## src/rtl/port_alloc.sv

```systemverilog
// Two-stage oldest-first port allocator for a 4-input deflection router.
// Macro PORT_ALLOC_OLDEST_FIRST_EN enables age-based ranking; otherwise fixed priority (input 0 first).
module port_alloc #(
    parameter int AGE_W  = 8,
    parameter int NUM_IN = 4
) (
    input  logic                      clk,
    input  logic                      reset,
    input  logic [NUM_IN-1:0]         in_valid,
    input  logic [NUM_IN*AGE_W-1:0]   in_age,
    input  logic [NUM_IN*5-1:0]       in_prod,
    input  logic                      defl_clr,
    output logic [NUM_IN-1:0]         out_valid,
    output logic [NUM_IN*5-1:0]       out_alloc,
    output logic [NUM_IN-1:0]         out_defl,
    output logic [15:0]               defl_cnt
);

    localparam int RANK_W = $clog2(NUM_IN);

    // An all-zero age mask makes every age tie, so ranking falls back to input index.
`ifdef PORT_ALLOC_OLDEST_FIRST_EN
    localparam logic [AGE_W-1:0] AGE_MASK = {AGE_W{1'b1}};
`else
    localparam logic [AGE_W-1:0] AGE_MASK = {AGE_W{1'b0}};
`endif

    logic [NUM_IN-1:0]       r_valid;
    logic [NUM_IN*AGE_W-1:0] r_age;
    logic [NUM_IN*5-1:0]     r_prod;

    logic [NUM_IN-1:0]       r_out_valid;
    logic [NUM_IN*5-1:0]     r_out_alloc;
    logic [NUM_IN-1:0]       r_out_defl;
    logic [15:0]             r_defl_cnt;

    logic [RANK_W-1:0]       w_rank [NUM_IN];
    logic [NUM_IN*5-1:0]     w_alloc;
    logic [NUM_IN-1:0]       w_defl;
    logic [2:0]              w_defl_pop;
    logic [16:0]             w_cnt_sum;

    always_ff @(posedge clk or posedge reset) begin
        if (reset) begin
            r_valid <= '0;
            r_age   <= '0;
            r_prod  <= '0;
        end else begin
            r_valid <= in_valid;
            r_age   <= in_age;
            r_prod  <= in_prod;
        end
    end

    // Rank = number of valid flits that beat this one (older, or same age and lower index).
    always_comb begin
        for (int i = 0; i < NUM_IN; i++) begin
            w_rank[i] = '0;
            for (int j = 0; j < NUM_IN; j++) begin
                if (j != i && r_valid[j]) begin
                    if (((r_age[j*AGE_W +: AGE_W] & AGE_MASK) > (r_age[i*AGE_W +: AGE_W] & AGE_MASK)) ||
                        (((r_age[j*AGE_W +: AGE_W] & AGE_MASK) == (r_age[i*AGE_W +: AGE_W] & AGE_MASK)) && (j < i))) begin
                        w_rank[i] = w_rank[i] + RANK_W'(1);
                    end
                end
            end
        end
    end

    always_comb begin : alloc
        logic [4:0] v_free;
        logic [4:0] v_cand;
        logic [4:0] v_gnt;
        w_alloc = '0;
        w_defl  = '0;
        v_free  = 5'b11111;
        v_cand  = '0;
        v_gnt   = '0;
        for (int k = 0; k < NUM_IN; k++) begin
            for (int i = 0; i < NUM_IN; i++) begin
                if (r_valid[i] && (w_rank[i] == RANK_W'(k))) begin
                    v_cand = r_prod[i*5 +: 5] & v_free;
                    if (v_cand != 5'b0) begin
                        v_gnt = v_cand & (~v_cand + 5'd1);
                    end else begin
                        // At most 3 earlier flits, so a network port is always left.
                        v_cand    = v_free & 5'b11110;
                        v_gnt     = v_cand & (~v_cand + 5'd1);
                        w_defl[i] = 1'b1;
                    end
                    w_alloc[i*5 +: 5] = v_gnt;
                    v_free = v_free & ~v_gnt;
                end
            end
        end
    end

    always_comb begin
        w_defl_pop = '0;
        for (int i = 0; i < NUM_IN; i++) begin
            w_defl_pop = w_defl_pop + {2'b00, w_defl[i]};
        end
        w_cnt_sum = {1'b0, r_defl_cnt} + {14'd0, w_defl_pop};
    end

    always_ff @(posedge clk or posedge reset) begin
        if (reset) begin
            r_out_valid <= '0;
            r_out_alloc <= '0;
            r_out_defl  <= '0;
            r_defl_cnt  <= '0;
        end else begin
            r_out_valid <= r_valid;
            r_out_alloc <= w_alloc;
            r_out_defl  <= w_defl;
            if (defl_clr) begin
                r_defl_cnt <= '0;
            end else if (w_cnt_sum[16]) begin
                r_defl_cnt <= 16'hFFFF;
            end else begin
                r_defl_cnt <= w_cnt_sum[15:0];
            end
        end
    end

    assign out_valid = r_out_valid;
    assign out_alloc = r_out_alloc;
    assign out_defl  = r_out_defl;
    assign defl_cnt  = r_defl_cnt;

endmodule
```

## config.mk

```make
export PLATFORM = asap7
export DESIGN_NAME = port_alloc
export DESIGN_NICKNAME = d
export VERILOG_FILES = /design/src/rtl/port_alloc.sv
export SDC_FILE = /design/constraint.sdc
export NUM_CORES = 1
export LEC_CHECK = 0
export BUFFER_PORTS_ARGS = -buffer_cell BUFx2_ASAP7_75t_R
export CORE_UTILIZATION = 35
export CORNER = BC
export DETAILED_ROUTE_END_ITERATION = 7
export PLACE_DENSITY_LB_ADDON = 0.05
export RECOVER_POWER = 50
export SLEW_MARGIN = 10
export SYNTH_ARGS = -nofsm -noshare
export SYNTH_HDL_FRONTEND = slang
export SYNTH_SLANG_ARGS = --single-unit
export TNS_END_PERCENT = 30
```

## constraint.sdc

```tcl
# times in ps, capacitances in fF
create_clock -name clk -period 1130 [get_ports clk]
set_clock_uncertainty 20 [all_clocks]
set_input_delay 113 -clock clk [delete_from_list [all_inputs] [get_ports clk]]
set_output_delay 113 -clock clk [all_outputs]
set_load 0.5 [all_outputs]
```

* After elaboration in Yosys (flattened, before gate mapping)
Index checks and enable logic that the tools add are counted.
** Storage, ports and cells
- Bits in latches :: 0
- Memory bits (read-only) :: 0
- RAM bits :: 0
- Register bits :: 68
- Output and inout port bits :: 44
- Word-level logic and storage cells :: 240
- Memories :: 0
- Input bits :: 59
** Operators by class
- Div/mod/pow operators :: 0
- Reduce and logical (&&, ||, !) cells :: 28
- Shifts and indexed selects :: 0
- Multipliers :: 0
- Multiplexer cells :: 81
- $add $sub $neg :: 31
- Order comparisons :: 0
- Bitwise logic cells :: 85
- Equality and inequality tests :: 9
** Operator list (count)
- 2-to-1 mux 5 bit :: 50
- bitwise AND 5 bit :: 48
- NOT 5 bit :: 37
- adder 5 x 1 -> 5 bit, second input constant :: 25
- nonzero test 5 bit :: 13
- 2-to-1 mux 16 bit :: 2
- 2-to-1 mux 1 bit :: 27
- adder 16 x 3 -> 17 bit :: 1
- logical AND 1 bit :: 12
- equality test 2 bit, second input constant :: 4
- zero test 2 bit :: 3
- equality test 1 x 2 -> 1 bit, second input constant :: 2
- equality test 2 x 1 -> 1 bit, second input constant :: 2
- 2-to-1 mux 2 bit :: 2
- adder 2 x 1 -> 3 bit :: 1
- adder 3 x 1 -> 3 bit :: 1
- adder 1 x 1 -> 2 bit :: 1
- adder 1 x 1 -> 2 bit, second input constant :: 1
- adder 2 x 1 -> 2 bit, second input constant :: 1
- equality test 1 bit, second input constant :: 1

* Longest topological paths before layout
Gate-level depths: netlist (run 1).
- Depth after elaboration :: 114
- Depth in mapped cells :: 35
- Depth with buffers taken out :: 31

* Worst setup path after synthesis (run 1)
No wires, ideal clock.
- Kind :: register -> register
- From :: register r_valid[0]
- To :: register r_defl_cnt[0], in the netlist defl_cnt[0]
- Required time :: 1094.8 ps
- Slack :: 288.6 ps
- Data arrival time :: 806.1 ps
- Library setup time :: 15.2 ps
- Buffers on the path :: 5
- Period minus slack after synthesis :: 841.4 ps
- Stages on the path, launching flop included :: 33
- Cells stage by stage :: DFFASRHQNx1 -> BUFx4f -> OR4x1 -> AO221x1 -> AO21x2 -> OAI21x1 -> AND4x2 -> OA211x2 -> BUFx6f -> AND3x4 -> OA31x2 -> AO21x2 -> AND5x2 -> OA222x2 -> AO221x1 -> BUFx6f -> OA211x2 -> BUFx6f -> AND2x2 -> OA211x2 -> AO21x2 -> INVx1 -> FAx1 -> INVx1 -> MAJx2 -> OR3x1 -> OR3x1 -> OR3x1 -> OR3x1 -> OR3x1 -> OR3x1 -> BUFx2 -> AOI21x1
** Between the ends
- Longest elaborated chain between the ends :: 108
- Elaborated cells on any way between the ends :: 206
- Those cells by class :: add/sub: 28; eq/ne: 9; mux: 64; bitwise: 78; reduce/logical: 27
** Ends and longest elaborated chain
- start: declaration :: RTL line 28 : logic [NUM_IN-1:0] r_valid;
- start signal: assignment :: RTL line 49 : r_valid <= in_valid;
- 2-to-1 mux 5 bit :: RTL line 81 : if (r_valid[i] && (w_rank[i] == RANK_W'(k))) begin
- bitwise AND 5 bit :: RTL line 82 : v_cand = r_prod[i*5 +: 5] & v_free;
- NOT 5 bit :: RTL line 84 : v_gnt = v_cand & (~v_cand + 5'd1);
- adder 5 x 1 -> 5 bit :: RTL line 84
- bitwise AND 5 bit :: RTL line 84
- 2-to-1 mux 5 bit :: RTL line 83 : if (v_cand != 5'b0) begin
- 2-to-1 mux 5 bit :: RTL line 81
- NOT 5 bit :: RTL line 92 : v_free = v_free & ~v_gnt;
- [... 93 more ...]
- nonzero test 5 bit :: RTL line 83
- 2-to-1 mux 1 bit :: RTL line 83
- 2-to-1 mux 1 bit * :: RTL line 81
- net w_defl[3] :: RTL line 39 : logic [NUM_IN-1:0] w_defl;
- adder 3 x 1 -> 3 bit * :: RTL line 101 : w_defl_pop = w_defl_pop + {2'b00, w_defl[i]};
- adder 16 x 3 -> 17 bit * :: RTL line 103 : w_cnt_sum = {1'b0, r_defl_cnt} + {14'd0, w_defl_pop};
- 2-to-1 mux 16 bit * :: RTL line 118 : end else if (w_cnt_sum[16]) begin
- 2-to-1 mux 16 bit * :: RTL line 116 : if (defl_clr) begin
- end signal: assignment :: RTL line 121 : r_defl_cnt <= w_cnt_sum[15:0];
- end: declaration :: RTL line 35 : logic [15:0] r_defl_cnt;
Mark *: on every way through the listed nets, which the timed path passes. The rest lies on a longest branch. The select of a mux whose other input is x is not followed.

* Worst setup path after layout (run 1)
Same ends and word-level chain as after synthesis.

==> flow_metrics.env, run 1 <==
export IMPL_crit_path_end_kind="flip-flop"
export IMPL_slowest_stage="DFFASRHQNx1"
export IMPL_gp_congestion=0.5759
export IMPL_fp_dieH_um=15.75
export IMPL_cp_common_cell="OR3x1"
export IMPL_synth_seq_cells=68
export IMPL_yosysWarningCount=1
export IMPL_netlist_area_um2=66.15
export IMPL_cts_sinks=68
export IMPL_violations="capacitance limit, slew limit"
export IMPL_grt_use_m4_pct=2.539
export IMPL_fin_ws_ps=168.7
export IMPL_rsz0062_at_grt="false"
export IMPL_drt_wl_total_um=1463
export IMPL_root_buffer="BUFx4"
export IMPL_num_antenna_cells=0
export IMPL_m2_usage_pct=16.70
export IMPL_coreArea_um2=185.2
export IMPL_syn_instance_count=491
export IMPL_cp_start_kind="flip-flop"
export IMPL_post_dp_cell_area_um2=75.60
export IMPL_dp_slack_ps=197.5
export IMPL_crit_type="flip-flop to flip-flop"
export IMPL_cap_violations=1
export IMPL_fmax_mhz=1040
export IMPL_layout_drive_gt1_share_pct=29.41
export IMPL_peakVddDrop_mv=0.5731
export IMPL_min_period_ps=961.3
export IMPL_tightest_slew_ps=419.9
export IMPL_final_hold_violation_count=0
export IMPL_wire_per_inst_um=2.007
export IMPL_grt_max_degree=69
export IMPL_io_buffers=70
export IMPL_first_pass_iters=4
export IMPL_row_count=50
export IMPL_ios=103
export IMPL_nNetsFinal=687
export IMPL_fp_dieArea_um2=248.0
export IMPL_cts_made_buffers=9
export IMPL_yosysSeqAreaShare_pct=38.97
export IMPL_synthXorXnorAreaFrac_pct=1.455
export IMPL_ys_dominant_reg_cell="DFFASRHQNx1"
export IMPL_finalSetupViolCount=0
export IMPL_hold_class="flip-flop to flip-flop"
export IMPL_setup_tns_ps=0
export IMPL_htreeDepth=3
export IMPL_synth_top_cells_by_area="DFFASRHQNx1 39%, AO21x1 5.7%, INVx1 5.6%"
export IMPL_clk_latency_ps=49
export IMPL_async_reset_ff_share_pct=100.0
export IMPL_synth_compound_gate_area_share_pct=26.14
export IMPL_dp_hpwl_um=1154
export IMPL_areaGrowthSynthToFinish_pct=16.40
export IMPL_m3_usage_pct=14.41
export IMPL_slew_viol_final=69
export IMPL_critPathRequiredTime_ps=1142
export IMPL_path_clk_slew_ps=18
export IMPL_die_x_um=15.75
export IMPL_drtAntennaViolNets=0
export IMPL_cellLeakagePower_uw=0.03830
export IMPL_yosys_area_top_type_share_pct=38.97
export IMPL_cts_resized=0
export IMPL_cts_buffer_depth=2
export IMPL_synthAdderAreaFrac_pct=1.631
export IMPL_status="complete, but fails checks"
export IMPL_via_per_inst=6.641
export IMPL_initial_core_util_pct=35.72
export IMPL_grt_usage_pct=7.313
export IMPL_max_slew_margin_pct=-31.21
export IMPL_synth_comb_area_leader="compound AO/OA/AOI/OAI gates"
export IMPL_grt_busiest_layer="M2"
export IMPL_yosys_area_share_simple_pct=23.67
export IMPL_ctsHoldBuffers=0
export IMPL_max_stage_delay_ps=73
export IMPL_period_share_pct=85.07
export IMPL_drc=0
export IMPL_cp_top_family="simple AND/OR/NAND/NOR gates"
export IMPL_syn_area_per_cell_um2=0.1347
export IMPL_drt_iter0_markers=107
export IMPL_p_per_area_nw_per_um2=2407
export IMPL_grt_pass1_vias=4549
export IMPL_fin_area_um2=77.00
export IMPL_postCtsSetupBuffers=0
export IMPL_cp_num_buf_inv=3
export IMPL_synth_top_area_cell="DFFASRHQNx1"
export IMPL_worst_path_max_fanout=12
export IMPL_grt_pass1_wl_um=2273
export IMPL_route_vias_total=4841
export IMPL_synthDistinctLibCells=46
export IMPL_tritoncts="done"
export IMPL_worst_endpoint_arrival_ps=974
export IMPL_gr_total_overflow=0
worst register-to-register path, delay by kind of cell (launching register included):
family	cells	stage delay, ps
buffers and inverters	3	74
AOI/OAI and AO/OA	12	351
and+or+nand+nor	11	383
DFF	1	73
adders and majority gates	2	45
where the power goes:
part | leakage (uW) | internal [uW] | switching, uW
Sequential | 0.00741 | 65.8 | 3.94
Combinational | 0.0298 | 24.6 | 32.6
Clock | 0.00107 | 23.1 | 35.3
cell usage after synthesis (7+ instances only):
master / count
OR3x1: 29
AO221x1: 11
OAI21x1: 11
OA21x2: 12
DFFASRHQNx1: 68
OA211x2: 10
AND3x1: 21
OR4x1: 7
AND2x2: 25
INVx1: 84
OR2x2: 19
NAND2x1: 24
AOI21x1: 24
NOR2x1: 23
AO21x1: 43
registers in the layout, summed over array words and instances (netlist names):
| register | flops |
|---|---|
| defl_cnt | 16 |
| out_alloc | 20 |
| out_defl | 4 |
| out_valid | 4 |
| r_prod | 20 |
| r_valid | 4 |
stage by stage:
step	util (%)	std cells	power, uW	hold slack, ps
after global routing	41.58	729	193.6	28.34
after CTS	41.62	729	187.5	26.32
after floorplan	-	558	120.2	23.34
final	41.58	729	185.3	25.83
after detailed placement	40.83	713	128.8	26.83
after global placement	40.83	713	128.5	25.85
logic make-up after synthesis:
group / count (synthesis)
DFF: 68
buffers and inverters: 101
and+or+nand+nor: 167
xor gates and xnor gates: 6
AOI/OAI and AO/OA: 142
adders and majority gates: 6
other: 1
worst paths after layout:
path	from	endpoint	slack [ps]	cells after the start
max	r_valid[0]	defl_cnt[0]	169	28
min	defl_cnt[15]	defl_cnt[14]	26	1
max reg2reg	r_valid[0]	defl_cnt[0]	169	28
min reg2reg	defl_cnt[15]	defl_cnt[14]	26	1
max in group asynchronous	reset	out_alloc[18]	875	2
min in group asynchronous	reset	out_alloc[9]	150	2
routing by layer:
metal | wire [um] | share of wire, % | vias to the layer above
M1 | - | - | 1875
M2 | 601 | 41 | 2715
M3 | 714 | 49 | 204
M4 | 97 | 6.6 | 47
M5 | 50 | 3.4 | 0
M6 | 0 | 0 | 0
M7 | 0 | 0 | -
area by class of cell:
class | instances | area (um^2)
tie | 68 | 2.974
clock buffer | 10 | 0.9914
sequential | 68 | 25.78
clock inverter | 6 | 0.4811
tap | 100 | 2.916
timing repair buffer | 70 | 5.103
fill | 1020 | 108.2
multi-input combinational | 321 | 34.99
inverter | 86 | 3.762
cell usage in the layout, fill, tap and decap left out, types with 12 or more instances in the layout:
cell type    count
OR3x1           29
OR2x2           19
TIEHIx1         68
AND3x1          21
AO21x1          43
NOR2x1          23
AND2x2          25
AOI21x1         24
OA21x2          12
DFFASRHQNx1     68
INVx1           86
BUFx2           71
NAND2x1         24
(Power assumes the default switching activity.)
==> run 2, diff against run 1 <==
--- a/config.mk
+++ b/config.mk
@@ -11,6 +11,7 @@
 export DETAILED_ROUTE_END_ITERATION = 7
 export PLACE_DENSITY_LB_ADDON = 0.05
 export RECOVER_POWER = 50
+export SETUP_SLACK_MARGIN = 50.0
 export SLEW_MARGIN = 10
 export SYNTH_ARGS = -nofsm -noshare
 export SYNTH_HDL_FRONTEND = slang
==> constraint.sdc (replaced) <==
# times in ps, capacitances in fF
create_clock -name clk -period 1130 [get_ports clk]
set_clock_uncertainty 20 [all_clocks]
set_input_delay 56.5 -clock clk [delete_from_list [all_inputs] [get_ports clk]]
set_output_delay 56.5 -clock clk [all_outputs]
set_load 0.5 [all_outputs]
==> flow_metrics.env, run 2 (same netlist as run 1, synthesis figures left out) <==
export IMPL_gr_total_overflow=0
export IMPL_fmax_mhz=1065
export IMPL_drc=0
export IMPL_cp_top_family="simple AND/OR/NAND/NOR gates"
export IMPL_cts_made_buffers=9
export IMPL_rsz0062_at_grt="false"
export IMPL_num_antenna_cells=0
export IMPL_worst_path_max_fanout=12
export IMPL_r2r_start="r_valid[0]"
export IMPL_dp_hpwl_um=1152
export IMPL_switchingPower_uw=74.93
export IMPL_via_per_inst=6.467
export IMPL_min_period_ps=939.4
export IMPL_peakVddDrop_mv=0.8767
export IMPL_root_buffer="BUFx4"
export IMPL_cp_common_cell="OR3x1"
export IMPL_max_stage_delay_ps=78
export IMPL_postCtsSetupBuffers=0
export IMPL_gp_congestion=0.5760
export IMPL_cp_depth=28
export IMPL_nNetsFinal=735
export IMPL_max_slew_margin_pct=-29.72
export IMPL_intPower_uw=117.1
export IMPL_dp_slack_ps=198.3
export IMPL_critPathRequiredTime_ps=1144
export IMPL_m3_usage_pct=15.16
export IMPL_cts_resized=0
export IMPL_m2_usage_pct=16.38
export IMPL_finalSetupViolCount=0
export IMPL_p_per_area_nw_per_um2=2382
export IMPL_cp_start_kind="flip-flop"
export IMPL_clk_latency_ps=49
export IMPL_htreeDepth=3
export IMPL_io_buffers=70
export IMPL_cts_sinks=68
export IMPL_grt_busiest_layer="M2"
export IMPL_cp_num_buf_inv=3
export IMPL_coreArea_um2=185.2
export IMPL_hold_slack_ps=7.735
export IMPL_fp_dieArea_um2=248.0
export IMPL_fillerInstances=1021
export IMPL_switching_share_pct=39.01
export IMPL_drtAntennaViolNets=0
export IMPL_cap_violations=1
export IMPL_grt_pass1_wl_um=2327
export IMPL_first_pass_iters=4
export IMPL_cp_startpoint="r_valid[0]"
export IMPL_final_hold_violation_count=0
export IMPL_cts_buffer_depth=2
export IMPL_ios=103
export IMPL_final_common_cell="BUFx2"
export IMPL_hold_end="r_prod[11]"
export IMPL_layout_drive_gt1_share_pct=34.71
export IMPL_die_x_um=15.75
export IMPL_reg2reg_depth=28
export IMPL_row_count=50
export IMPL_layout_common_cells="119 x BUFx2, 84 x INVx1, 68 x DFFASRHQNx1, 68 x TIEHIx1, 43 x AO21x1"
export IMPL_areaGrowthSynthToFinish_pct=21.91
export IMPL_drt_wl_total_um=1471
export IMPL_rrSetupSlack_ps=191
export IMPL_fp_dieH_um=15.75
export IMPL_wire_per_inst_um=1.893
export IMPL_hp_start="in_prod[11]"
export IMPL_p_seq_share_pct=36.3
export IMPL_cellLeakagePower_uw=0.04055
export IMPL_worst_endpoint_arrival_ps=953
export IMPL_setup_tns_ps=0
export IMPL_combPwrFrac_pct=31.7
export IMPL_grt_pass1_vias=4713
export IMPL_tightest_slew_ps=415.1
export IMPL_hold_class="primary input to flip-flop"
export IMPL_crit_type="flip-flop to flip-flop"
export IMPL_slew_viol_final=69
export IMPL_initial_core_util_pct=35.72
export IMPL_route_vias_total=5025
export IMPL_p_clk_share_pct=32.0
export IMPL_period_share_pct=83.13
export IMPL_status="complete, but fails checks"
export IMPL_tritoncts="done"
export IMPL_crit_path_end_kind="flip-flop"
export IMPL_fin_ws_ps=190.6
export IMPL_drt_iter0_markers=108
export IMPL_total_power_uw=192.1
export IMPL_final_util_pct=43.55
export IMPL_slowest_stage="DFFASRHQNx1"
export IMPL_hold_path_depth=3
export IMPL_timing_rr_end="defl_cnt[1]"
export IMPL_grt_max_degree=69
export IMPL_violations="capacitance limit, slew limit"
export IMPL_path_clk_slew_ps=20
export IMPL_grt_usage_pct=7.429
export IMPL_grt_use_m4_pct=2.746
[run 2: cell count changes in the layout (fill, tap and decap cells not counted), sizes merged]
| cell | previous run | this run |
|---|---|---|
| BUF | 80 | 128 |
[run 2: timing repair]
| action | 4_1_cts | 5_1_grt |
|---|---|---|
| setup endpoints to repair | 0 | 0 |
| hold endpoints to repair | 24 | 0 |
| hold buffers | 48 | 0 |
[run 2: power groups by stage]
stage,clock network (uW),logic [uW],registers (uW)
2_1_floorplan,0,50.2,70.1
3_3_place_gp,0,57.1,71.4
3_5_place_dp,0,57.4,71.4
4_1_cts,63.3,61.0,69.7
5_1_grt,66.1,64.2,70.0
6_report,61.5,60.9,69.7
[run 2: how the worst max path moves through the flow]
stage	endpoint
after floorplan	defl_cnt[0]
after global placement	defl_cnt[0]
after detailed placement	defl_cnt[0]
after CTS	defl_cnt[0]
after global routing	defl_cnt[0]
final	defl_cnt[1]
[run 2: stage by stage]
stage	std cells	cell area, um^2
final	777	80.64
after global routing	777	80.64
after CTS	777	80.66
after detailed placement	713	75.60
after global placement	713	75.60
after floorplan	558	69.08
[run 2: layout make-up]
class | count | area (um^2) | area share [%]
multi-input combinational | 321 | 34.99 | 43.39
sequential | 68 | 25.78 | 31.97
timing repair buffer | 118 | 8.602 | 10.67
inverter | 86 | 3.820 | 4.737
tie | 68 | 2.974 | 3.688
tap | 100 | 2.916 | 3.616
clock buffer | 10 | 0.9914 | 1.229
clock inverter | 6 | 0.5686 | 0.7051
[run 2: worst reg2reg max path: cells and delay by family, from the launching register on]
kind,cells,stage delay (ps)
compound gates,12,353
fa+ha+maj,2,44
buf+inv,3,54
flops,1,78
simple gates,11,375
[run 2: layer usage]
metal	wire length [um]	vias to the layer above
M6	0	0
M3	743	209
M2	584	2798
M1	-	1971
M7	0	-
M5	46	0
M4	97	47
==> run 3, diff against run 2 <==
==> constraint.sdc (replaced) <==
# times in ps, capacitances in fF
create_clock -name clk -period 830 [get_ports clk]
set_clock_uncertainty 20 [all_clocks]
set_input_delay 41.5 -clock clk [delete_from_list [all_inputs] [get_ports clk]]
set_output_delay 41.5 -clock clk [all_outputs]
set_load 0.5 [all_outputs]
==> flow_metrics.env, run 3 (same netlist as run 1, synthesis figures left out) <==
export IMPL_cts_sinks=68
export IMPL_max_stage_delay_ps=56
export IMPL_cp_top_family="simple AND/OR/NAND/NOR gates"
export IMPL_via_per_inst=6.309
export IMPL_hold_end="r_valid[0]"
export IMPL_htreeDepth=3
export IMPL_seq_area_um2=25.78
export IMPL_critPathRequiredTime_ps=843
export IMPL_min_period_ps=778.3
export IMPL_hold_path_depth=4
export IMPL_gp_congestion=0.5795
export IMPL_period_share_pct=93.77
export IMPL_clk_latency_ps=48
export IMPL_grt_pass1_wl_um=2506
export IMPL_timing_rr_end="defl_cnt[15]"
export IMPL_cts_made_buffers=9
export IMPL_max_slew_margin_pct=-32.99
export IMPL_grt_pass1_vias=5162
export IMPL_cellLeakagePower_uw=0.04947
export IMPL_p_per_area_nw_per_um2=3275
export IMPL_worst_endpoint_arrival_ps=791
export IMPL_num_antenna_cells=0
export IMPL_grt_max_degree=69
export IMPL_m2_usage_pct=17.43
export IMPL_route_vias_total=5489
export IMPL_cap_violations=1
export IMPL_total_power_uw=292.4
export IMPL_hp_start="in_valid[0]"
export IMPL_r2r_start="r_valid[0]"
export IMPL_tritoncts="done"
export IMPL_grt_use_m4_pct=2.219
export IMPL_path_clk_slew_ps=18
export IMPL_post_layout_nonfiller_instances=870
export IMPL_cp_common_cell="OR3x2"
export IMPL_cp_start_kind="flip-flop"
export IMPL_status="complete, but fails checks"
export IMPL_gr_total_overflow=0
export IMPL_crit_type="flip-flop to flip-flop"
export IMPL_layout_drive_gt1_share_pct=44.55
export IMPL_root_buffer="BUFx4"
export IMPL_dp_hpwl_um=1206
export IMPL_rsz0062_at_grt="true"
export IMPL_initial_core_util_pct=35.72
export IMPL_rrSetupSlack_ps=52
export IMPL_fp_dieArea_um2=248.0
export IMPL_multi_input_area_um2=35.25
export IMPL_first_pass_iters=4
export IMPL_grt_busiest_layer="M2"
export IMPL_fillerInstances=1034
export IMPL_violations="capacitance limit, slew limit"
export IMPL_drtAntennaViolNets=0
export IMPL_reg2reg_depth=30
export IMPL_layout_common_cells="144 x BUFx2, 83 x INVx1, 68 x DFFASRHQNx1, 68 x TIEHIx1, 65 x BUFx3"
export IMPL_final_common_cell="BUFx2"
export IMPL_finalSetupViolCount=0
export IMPL_peakVddDrop_mv=1.025
export IMPL_drt_wl_total_um=1576
export IMPL_drc=0
export IMPL_hold_class="primary input to flip-flop"
export IMPL_grt_usage_pct=7.941
export IMPL_fmax_mhz=1285
export IMPL_worst_path_max_fanout=8
export IMPL_slowest_stage="DFFASRHQNx1"
export IMPL_fp_dieH_um=15.75
export IMPL_areaGrowthSynthToFinish_pct=34.94
export IMPL_placed_cells=734
export IMPL_coreArea_um2=185.2
export IMPL_drt_iter0_markers=183
export IMPL_cts_buffer_depth=2
export IMPL_die_x_um=15.75
export IMPL_ios=103
export IMPL_io_buffers=70
export IMPL_hold_slack_ps=6.666
export IMPL_nNetsFinal=828
export IMPL_final_hold_violation_count=0
export IMPL_crit_path_end_kind="flip-flop"
export IMPL_row_count=50
export IMPL_slew_viol_final=69
export IMPL_tightest_slew_ps=425.6
export IMPL_wire_per_inst_um=1.811
export IMPL_m3_usage_pct=16.66
export IMPL_cp_num_buf_inv=4
==> run 3: cell types whose count changed in the layout (fill, tap and decap cells not counted), moves of 2 or more <==
cell	change
BUFx8	+2
AO21x1	-6
BUFx12	+2
OR3x2	+6
BUFx6f	+3
BUFx3	+65
INVx5	-4
OR3x1	-6
AO21x2	+6
INVx2	+2
BUFx2	+25
==> run 3: routing by layer <==
layer	routed length, um	up-vias
M3	806	241
M4	109	62
M2	608	3028
M7	0	-
M5	52	0
M1	-	2158
M6	0	0
==> run 3: stage by stage <==
step | util (%) | instance area, um^2 | TNS, ps | setup slack [ps]
3_5_place_dp | 41.91 | 77.59 | -68.89 | -6.298
3_3_place_gp | 41.91 | 77.59 | -35.02 | -3.606
6_report | 48.20 | 89.26 | 0 | 51.69
2_1_floorplan | - | 69.34 | 0 | 13.72
5_1_grt | 48.20 | 89.26 | 0 | 32.03
4_1_cts | 47.59 | 88.12 | 0 | 50.23
==> run 3: timing repair <==
| action | in CTS | in global routing |
|---|---|---|
| resized for setup | 8 | 3 |
| pin swaps | 24 | 7 |
| endpoints found under the hold margin | 36 | 0 |
| setup buffers | 34 | 13 |
| setup endpoints to repair | 16 | 15 |
| hold buffers | 73 | 0 |
==> run 3: how the worst max path moves through the flow <==
stage	slack [ps]	end	startpoint	cells after the start
2_1_floorplan	14	defl_cnt[10]	r_valid[0]	32
3_3_place_gp	-4	defl_cnt[6]	r_valid[0]	28
3_5_place_dp	-6	defl_cnt[4]	r_valid[0]	28
4_1_cts	50	defl_cnt[13]	r_valid[0]	31
5_1_grt	32	defl_cnt[15]	r_valid[1]	28
6_report	52	defl_cnt[15]	r_valid[0]	30
==> run 3: cell type report <==
cell class | instances | share of cell area (%)
tie | 68 | 3.332
multi-input combinational | 321 | 39.50
inverter | 86 | 4.280
clock buffer | 14 | 2.025
timing repair buffer | 211 | 18.54
clock inverter | 2 | 0.1797
sequential | 68 | 28.88
tap | 100 | 3.267
==> run 3: report_power, final <==
group	internal (uW)	switching (uW)	leakage [uW]
sequential	89.6	4.12	0.00741
combinational	47.8	49.6	0.0405
clock	55.6	45.6	0.00160
==> run 3: tightest hold or removal path: cells and delay by family <==
family,cells,cell delay (ps)
buf+inv,4,46
